### config.mk
export PLATFORM = asap7
export DESIGN_NAME = alu_arbiter
export DESIGN_NICKNAME = d
export VERILOG_FILES = /design/src/rtl/cpu_types_pkg.sv /design/src/rtl/rr_picker.sv /design/src/rtl/alu_arbiter.sv
export SDC_FILE = /design/constraint.sdc
export NUM_CORES = 1
export LEC_CHECK = 0
export BUFFER_PORTS_ARGS = -buffer_cell BUFx2_ASAP7_75t_R
export CORE_ASPECT_RATIO = 1.5
export CORE_MARGIN = 1.5
export CORE_UTILIZATION = 30
export CORNER = WC
export DETAILED_ROUTE_END_ITERATION = 12
export PLACE_DENSITY = 0.6
export RECOVER_POWER = 25
export SLEW_MARGIN = 20
export SYNTH_ARGS = -nofsm -noshare
export SYNTH_HDL_FRONTEND = slang
export SYNTH_SLANG_ARGS = --single-unit
### constraint.sdc
# times in ps, capacitances in fF
create_clock -name CLK -period 530 [get_ports CLK]
set_clock_uncertainty 5 [all_clocks]
set_input_delay 53 -clock CLK [delete_from_list [all_inputs] [get_ports CLK]]
set_output_delay 53 -clock CLK [all_outputs]
set_load 10 [all_outputs]
### src/rtl/cpu_types_pkg.sv
// Shared CPU datapath types: word, ALU opcode and arbiter FSM state.
// The opcode encoding must match the alu instance wired up by the parent.
package cpu_types_pkg;

    localparam int FLAGS_W = 3;

    typedef logic [31:0] word_t;

    typedef enum logic [3:0] {
        ALU_SLL  = 4'd0,
        ALU_SRL  = 4'd1,
        ALU_ADD  = 4'd2,
        ALU_SUB  = 4'd3,
        ALU_AND  = 4'd4,
        ALU_OR   = 4'd5,
        ALU_XOR  = 4'd6,
        ALU_NOR  = 4'd7,
        ALU_SLT  = 4'd8,
        ALU_SLTU = 4'd9
    } aluop_t;

    typedef enum logic [1:0] {
        IDLE = 2'd0,
        EXEC = 2'd1,
        RESP = 2'd2
    } arb_state_t;

    // Round-robin successor: idx+1, wrapping n-1 back to 0.
    function automatic int unsigned rr_wrap_inc(input int unsigned idx, input int unsigned n);
        return (idx + 1 >= n) ? 0 : idx + 1;
    endfunction

endpackage

### src/rtl/rr_picker.sv
// Combinational round-robin picker: first asserted request at or above ptr_i,
// wrapping modulo NREQ, returned both one-hot and as an index.
module rr_picker #(
    parameter int NREQ  = 2,
    parameter int PTR_W = $clog2(NREQ)
) (
    input  logic [NREQ-1:0]  req_i,
    input  logic [PTR_W-1:0] ptr_i,
    output logic [NREQ-1:0]  grant_o,
    output logic [PTR_W-1:0] idx_o,
    output logic             any_o
);

    logic             found;
    logic [PTR_W-1:0] cand;

    always_comb begin
        grant_o = '0;
        idx_o   = '0;
        found   = 1'b0;
        cand    = '0;
        for (int unsigned i = 0; i < NREQ; i++) begin
            cand = PTR_W'((32'(ptr_i) + i) % NREQ);
            if (!found && req_i[cand]) begin
                grant_o[cand] = 1'b1;
                idx_o         = cand;
                found         = 1'b1;
            end
        end
        any_o = |req_i;
    end

endmodule

### src/rtl/alu_arbiter.sv
// Shares one external combinational alu between NREQ requesters with a
// round-robin grant; operands and results are registered around the alu.
module alu_arbiter
    import cpu_types_pkg::*;
#(
    parameter int NREQ   = 2,
    parameter int WORD_W = 32
) (
    input  logic                   CLK,
    input  logic                   nRST,
    input  logic [NREQ-1:0]        req_valid,
    output logic [NREQ-1:0]        req_ready,
    input  logic [NREQ*WORD_W-1:0] req_a,
    input  logic [NREQ*WORD_W-1:0] req_b,
    input  logic [NREQ*4-1:0]      req_op,
    output logic [NREQ-1:0]        rsp_valid,
    input  logic [NREQ-1:0]        rsp_ready,
    output logic [WORD_W-1:0]      rsp_data,
    output logic [FLAGS_W-1:0]     rsp_flags,
    output logic [WORD_W-1:0]      alu_port_a,
    output logic [WORD_W-1:0]      alu_port_b,
    output logic [3:0]             alu_op,
    input  logic [WORD_W-1:0]      alu_out,
    input  logic [FLAGS_W-1:0]     alu_flags,
    output logic                   busy
);

    localparam int PTR_W = $clog2(NREQ);

    arb_state_t         state_q, state_d;
    logic [PTR_W-1:0]   rr_ptr_q, rr_ptr_d;
    logic [PTR_W-1:0]   owner_q, owner_d;
    logic [WORD_W-1:0]  op_a_q, op_a_d;
    logic [WORD_W-1:0]  op_b_q, op_b_d;
    aluop_t             op_q, op_d;
    logic [WORD_W-1:0]  rsp_data_q, rsp_data_d;
    logic [FLAGS_W-1:0] rsp_flags_q, rsp_flags_d;
    logic               armed_q;

    logic [NREQ-1:0]    grant;
    logic [PTR_W-1:0]   win_idx;
    logic               req_any;
    logic [WORD_W-1:0]  sel_a, sel_b;
    logic [3:0]         sel_op;

    rr_picker #(
        .NREQ  (NREQ),
        .PTR_W (PTR_W)
    ) u_picker (
        .req_i   (req_valid),
        .ptr_i   (rr_ptr_q),
        .grant_o (grant),
        .idx_o   (win_idx),
        .any_o   (req_any)
    );

    // One-hot AND-OR select of the winner's operands.
    always_comb begin
        sel_a  = '0;
        sel_b  = '0;
        sel_op = '0;
        for (int unsigned i = 0; i < NREQ; i++) begin
            if (grant[i]) begin
                sel_a  = req_a[i*WORD_W +: WORD_W];
                sel_b  = req_b[i*WORD_W +: WORD_W];
                sel_op = req_op[i*4 +: 4];
            end
        end
    end

    always_comb begin
        state_d     = state_q;
        rr_ptr_d    = rr_ptr_q;
        owner_d     = owner_q;
        op_a_d      = op_a_q;
        op_b_d      = op_b_q;
        op_d        = op_q;
        rsp_data_d  = rsp_data_q;
        rsp_flags_d = rsp_flags_q;
        req_ready   = '0;
        rsp_valid   = '0;
        unique case (state_q)
            IDLE: begin
                // armed_q keeps req_ready low until the first edge after reset release.
                if (armed_q && req_any) begin
                    req_ready = grant;
                    op_a_d    = sel_a;
                    op_b_d    = sel_b;
                    op_d      = aluop_t'(sel_op);
                    owner_d   = win_idx;
                    state_d   = EXEC;
                end
            end
            EXEC: begin
                rsp_data_d  = alu_out;
                rsp_flags_d = alu_flags;
                state_d     = RESP;
            end
            RESP: begin
                rsp_valid[owner_q] = 1'b1;
                if (rsp_ready[owner_q]) begin
                    rr_ptr_d = PTR_W'(rr_wrap_inc(32'(owner_q), NREQ));
                    state_d  = IDLE;
                end
            end
            default: state_d = IDLE;
        endcase
    end

    always_ff @(posedge CLK or negedge nRST) begin
        if (!nRST) begin
            state_q     <= IDLE;
            rr_ptr_q    <= '0;
            owner_q     <= '0;
            op_a_q      <= '0;
            op_b_q      <= '0;
            op_q        <= aluop_t'(4'd0);
            rsp_data_q  <= '0;
            rsp_flags_q <= '0;
            armed_q     <= 1'b0;
        end else begin
            state_q     <= state_d;
            rr_ptr_q    <= rr_ptr_d;
            owner_q     <= owner_d;
            op_a_q      <= op_a_d;
            op_b_q      <= op_b_d;
            op_q        <= op_d;
            rsp_data_q  <= rsp_data_d;
            rsp_flags_q <= rsp_flags_d;
            armed_q     <= 1'b1;
        end
    end

    assign alu_port_a = op_a_q;
    assign alu_port_b = op_b_q;
    assign alu_op     = op_q;
    assign rsp_data   = rsp_data_q;
    assign rsp_flags  = rsp_flags_q;
    assign busy       = (state_q != IDLE);

endmodule

# Word-level counts from Yosys, hierarchy flattened

Index checks and enable logic that the tools add are counted.

Memories: 0
Memory bits (writable): 0
Output and inout bits: 108
Latch bits: 0
Word-level logic and storage cells: 65
Input bits: 177
Bits in read-only memories: 0
Flip-flop bits (word level): 108

Shift operators: 0
$mul: 0
Bitwise gates (word level): 1
Equal/unequal tests: 4
$lt $le $gt $ge: 7
Div/mod/pow operators: 0
Muxes and demuxes: 30
Reduce and logical (&&, ||, !) cells: 12
Add/subtract/negate cells: 2

Operators with widths:

| cell                                                                          | number |
|---|---|
| 32-bit 2-to-1 mux                                                             | 4 |
| 2-bit 2-to-1 mux                                                              | 7 |
| 1-bit 2-to-1 mux                                                              | 13 |
| 4-bit 2-to-1 mux                                                              | 2 |
| 1-bit by 2-bit less-than comparator with 1-bit output (second input constant) | 3 |
| 2-bit case mux with 3 select lines                                            | 1 |
| 2-bit AND reduction                                                           | 3 |
| 1-bit logical AND                                                             | 5 |
| 2-bit != test (second input constant)                                         | 2 |
| 1-bit demux with 1-bit select                                                 | 3 |
| 1-bit >= comparator (second input constant)                                   | 3 |
| 1-bit by 1-bit adder with 2-bit output (second input constant)                | 1 |
| 2-bit by 1-bit == test with 1-bit output (second input constant)              | 1 |
| 2-bit == test (second input constant)                                         | 1 |
| 2-bit >= comparator (second input constant)                                   | 1 |
| 2-bit zero test                                                               | 1 |
| 2-bit bitwise OR                                                              | 1 |
| 2-bit nonzero test                                                            | 1 |
| 2-bit OR reduction                                                            | 1 |
| 1-bit adder (second input constant)                                           | 1 |
| 1-bit zero test                                                               | 1 |

# Logic depth before layout (Yosys ltp)

Depth after elaboration: 9
Depth in mapped cells: 6
Mapped depth without buffers: 3

# Modules after synthesis

From an unflattened synthesis, not the netlist that was laid out.

Cells, all modules: 647
Area total of the unflattened synthesis: 94.726 um^2

By module, submodules not included:

| module      | instances | sequential area each (um^2) | area each (um^2) | cells each |
|---|---|---|---|---|
| alu_arbiter | 1         | 40.941                      | 94.260           | 642 |
| rr_picker   | 1         | 0.000                       | 0.467            | 5 |

# Least setup slack after synthesis

Ideal clock, no wire load.

Path type: register to output
Start point: reg state_q[0]
End point: out req_ready[1]
Data arrival time: 375.7 ps
Path slack: 96.3 ps
Data required time: 472.0 ps
Stages on the path, launching flop included: 7
Buffers on the path: 3
Path through: DFFASRHQNx1 -> BUFx3 -> OA211x2 -> BUFx3 -> NAND2x2 -> BUFx4f -> NOR2x1

Longest elaborated chain between the ends: 2

RTL lines:

| what                     | RTL line           | RTL |
|---|---|---|
| start: declaration       | alu_arbiter.sv:30  | `arb_state_t state_q, state_d;` |
| start signal: assignment | alu_arbiter.sv:122 | `state_q <= state_d;` |
| 2-bit zero test          | alu_arbiter.sv:82  | `unique case (state_q)` |
| 2-bit 2-to-1 mux         | alu_arbiter.sv:82  |  |
| end: declaration         | alu_arbiter.sv:12  | `output logic [NREQ-1:0] req_ready,` |

No other way between the ends.

# Worst setup path after layout

Start point: reg rr_ptr_q
End point: out req_ready[0]

Longest elaborated chain between the ends: 9
Elaborated cells between the ends (all ways): 23
Classes of those cells: add/sub (1); order compare (4); mux (13); bitwise (1); reduce/logical (4)

RTL lines:

| what                                                                                                      | RTL line                         | RTL |
|---|---|---|
| start: declaration                                                                                        | alu_arbiter.sv:31                | `logic [PTR_W-1:0] rr_ptr_q, rr_ptr_d;` |
| start signal: assignment                                                                                  | alu_arbiter.sv:123               | `rr_ptr_q <= rr_ptr_d;` |
| 1-bit adder, or another cell as far along                                                                 | rr_picker.sv:23                  | `cand = PTR_W'((32'(ptr_i) + i) % NREQ);` |
| 1-bit by 2-bit less-than comparator with 1-bit output (not written as such), or another cell as far along | rr_picker.sv:25                  | `grant_o[cand] = 1'b1;` |
| 1-bit logical AND (not written as such) / 1-bit 2-to-1 mux (equally long branches)                        | rr_picker.sv:25                  |  |
| 1-bit 2-to-1 mux (not written as such) / 1-bit demux with 1-bit select (equally long branches)            | rr_picker.sv:25                  |  |
| 1-bit demux with 1-bit select / 2-bit 2-to-1 mux (equally long branches)                                  | rr_picker.sv:25, rr_picker.sv:24 |  |
| 2-bit bitwise OR (no source line)                                                                         | -                                |  |
| 2-bit 2-to-1 mux *                                                                                        | rr_picker.sv:24                  | `if (!found && req_i[cand]) begin` |
| 2-bit 2-to-1 mux *                                                                                        | alu_arbiter.sv:85                | `if (armed_q && req_any) begin` |
| 2-bit 2-to-1 mux *                                                                                        | alu_arbiter.sv:82                |  |

Every way passes the cells marked *; elsewhere a longest branch is shown, timed or not. The select of a mux whose other input is x is not followed.

==> impl_metrics.env <==
export IMPL_result_of_the_run="finished, violations left"
export IMPL_violated_checks="max-slew violations"
export IMPL_combinationalPowerShare_pct=64.9
export IMPL_drt_wl_total_mm=2.83
export IMPL_buffer_cell_driving_the_clock_tree_root="BUFx8_ASAP7_75t_R"
export IMPL_finish_net_count=1183
export IMPL_hold_ws_ps=6.82
export IMPL_final_cell_mix="BUFx2_ASAP7_75t_R (295), TIEHIx1_ASAP7_75t_R (109), INVx1_ASAP7_75t_R (108), DFFASRHQNx1_ASAP7_75t_R (108)"
export IMPL_worst_path_arrival_ps=433
export IMPL_place_gp_congestion=0.533
export IMPL_switchingPower_uw=698
export IMPL_die_x_um=17.5
export IMPL_post_layout_nonfiller_instances=1169
export IMPL_ctsHtreeMaxLevel=3
export IMPL_gr_usage_all_layers_pct=7.81
export IMPL_power_share_switching_pct=50.9
export IMPL_dp_cells=1151
export IMPL_clock_latency_ps=82
export IMPL_fillerInstances=1589
export IMPL_finalMaxSlewViolations=64
export IMPL_syn_to_final_growth_pct=30.6
export IMPL_setup_reg_to_reg_worst_slack_ps=66
export IMPL_floorplan_initialDensity_pct=30.6
export IMPL_share_seq_of_total_power_pct=26.3
export IMPL_clockBufferDepth=2
export IMPL_power_static_leakage_uw=1.08
export IMPL_die_area_um2=431
export IMPL_timing_worst_setup_path_type="flip-flop to output pin"
export IMPL_startpoint_type="flip-flop"
export IMPL_numCtsBuffers=9
export IMPL_insertedDiodeCount=0
export IMPL_irDropWorstVdd_mv=4.29
export IMPL_worst_r2r_path_depth=4
export IMPL_timing_critical_path_to_type="output pin"
export IMPL_post_dp_hpwl_mm=2.11
export IMPL_number_of_input_and_output_port_buffers_inserted=284
export IMPL_vert_die_dim_um=24.7
export IMPL_cts_tree="built"
export IMPL_synth_avg_cell_area_um2=0.145
export IMPL_final_cycle_utilization_of_the_critical_path_pct=92.7
export IMPL_finalInstanceArea_um2=123
export IMPL_path_max_fanout=71
export IMPL_core_region_area_um2=308
export IMPL_post_route_cells_drive_above_1_share_pct=46.1
export IMPL_timing_hold_worst_class="primary input to flip-flop"
export IMPL_rsz0062_at_grt="no"
export IMPL_share_clk_of_total_power_pct=8.8
export IMPL_cap_violations=0
export IMPL_final_period_minus_worst_setup_slack_ps=491
export IMPL_global_route_wire_length_before_repair_mm=4.18
export IMPL_totalNegativeSetupSlack_ps=0
export IMPL_critical_register_to_register_path_endpoint="alu_port_b[8]"
export IMPL_hold_viol_final=0
export IMPL_route_detailed_drc=0
export IMPL_ant_nets=0
export IMPL_dr_first_iter_drc_count=123
export IMPL_clk_pin_slew_worst_paths_ps=31
export IMPL_rr_startpoint="state_q[1]"
export IMPL_clock_sinks=108
export IMPL_yosysSeqAreaShare_pct=43.5
export IMPL_relSlewSlack_pct=-35.5
export IMPL_power_total_uw=1370
export IMPL_layout_commonest_cell="BUFx2_ASAP7_75t_R"
export IMPL_placement_rows=79
export IMPL_fmax_mhz=2040
export IMPL_netlist_area_um2=94.2
export IMPL_worst_setup_path_startpoint="rr_ptr_q"
export IMPL_cts_resized_gates=0
export IMPL_critical_path_endpoint="req_ready[0]"
export IMPL_grt_max_degree=72
export IMPL_dr_total_vias=7698
export IMPL_power_density_nw_per_um2=11100
export IMPL_setup_viol_count_final=0
export IMPL_ys_seq_elements=108
export IMPL_detail_route_vias_per_cell=6.59
export IMPL_crit_required_ps=472
export IMPL_worst_slew_pin_transition_ps=434
export IMPL_boundaryPins=285
export IMPL_synthesis_warnings=1
export IMPL_synth_cell_type_count=19
export IMPL_first_global_vias=7215
export IMPL_placed_cell_area_um2=121
export IMPL_routedWlPerCell_um=2.42
export IMPL_dr_pass1_iters=4
export IMPL_grt_ovfl_total=0
export IMPL_power_internal_uw=671
export IMPL_netlist_instances=651
-- timing repair --
item	CTS	global route
hold buffers	2	0
endpoints found under the hold margin	37	0
setup buffers	0	0
-- kinds of logic (layout without fill, tap and decap cells) --
| family | count (synthesis) | in the layout | synth area share (%) |
|---|---|---|---|
| buf+inv | 180 | 432 | 10.9 |
| other cells | 1 | 109 | 0.0464 |
| flops | 108 | 108 | 43.5 |
| simple gates | 114 | 114 | 10.6 |
| compound gates | 248 | 248 | 34.9 |
-- metrics by stage --
stage / util, % / setup WS [ps]
after global routing: 40.0 / 14.4
after global placement: 39.2 / 83.2
after detailed placement: 39.2 / 70.8
after floorplan: - / 96.3
final: 40.0 / 38.9
after CTS: 40.0 / 18.4
-- final cells by class --
cell class	instances	area [µm²]	share of cell area [%]
Multi-Input combinational cell	362	43.0	34.9
Sequential cell	108	40.9	33.3
Timing Repair Buffer	306	22.6	18.4
Inverter	110	4.87	3.96
Tie cell	109	4.77	3.88
Tap cell	158	4.61	3.75
Clock buffer	9	1.57	1.28
Clock inverter	7	0.627	0.510
-- synthesized netlist by cell type --
| library cell | number | area share [%] |
|---|---|---|
| BUFx4f_ASAP7_75t_R | 7 | 0.87 |
| AO31x2_ASAP7_75t_R | 1 | 0.25 |
| OA211x2_ASAP7_75t_R | 69 | 8.5 |
| OR3x1_ASAP7_75t_R | 1 | 0.093 |
| BUFx2_ASAP7_75t_R | 60 | 4.6 |
| AND2x2_ASAP7_75t_R | 1 | 0.093 |
| NAND2x2_ASAP7_75t_R | 1 | 0.15 |
| OA31x2_ASAP7_75t_R | 68 | 16 |
| AO21x1_ASAP7_75t_R | 105 | 9.8 |
| INVx1_ASAP7_75t_R | 110 | 5.1 |
| NAND2x1_ASAP7_75t_R | 5 | 0.46 |
| NOR2x1_ASAP7_75t_R | 1 | 0.093 |
| OA21x2_ASAP7_75t_R | 2 | 0.22 |
| OAI21x1_ASAP7_75t_R | 2 | 0.25 |
| TIEHIx1_ASAP7_75t_R | 1 | 0.046 |
| BUFx3_ASAP7_75t_R | 3 | 0.28 |
| DFFASRHQNx1_ASAP7_75t_R | 108 | 43 |
| AND3x1_ASAP7_75t_R | 105 | 9.8 |
| AOI22x1_ASAP7_75t_R | 1 | 0.15 |
-- how the worst min path moves through the flow --
stage,from,end,depth (start not counted)
2_1_floorplan,nRST,alu_op[0],0
3_3_place_gp,alu_out[26],rsp_data[26],2
3_5_place_dp,alu_out[26],rsp_data[26],2
4_1_cts,rsp_ready[1],state_q[1],3
5_1_grt,rsp_ready[1],state_q[1],3
6_report,rsp_ready[1],state_q[1],3
-- power groups by stage --
stage	clock network, µW	registers [µW]	logic (µW)
final	121	360	890
after global routing	130	364	924
after CTS	124	360	900
after detailed placement	0	365	898
after global placement	0	364	895
after floorplan	0	361	736
-- state kept, by name (all words and copies together) (netlist names) --
signal      flops
alu_op          4
alu_port_b     32
rsp_flags       3
rsp_data       32
state_q         2
rr_ptr_q        1
armed_q         1
owner_q         1
alu_port_a     32
-- worst max-delay path, cell delays in order, from the launching register on --
cell,delay [ps]
DFFASRHQNx1_ASAP7_75t_R,94
BUFx5_ASAP7_75t_R,74
OA21x2_ASAP7_75t_R,64
AND3x1_ASAP7_75t_R,42
BUFx2_ASAP7_75t_R,63
-- per-layer routing --
metal,vias up,routed length (µm),GRT usage (%)
M1,2869,-,-
M3,535,1270,14.6
M2,4134,962,15.3
M6,0,0,0
M7,-,0,0
M5,0,271,5.29
M4,160,332,3.49
Note: power is estimated with default switching activity, not from simulation.
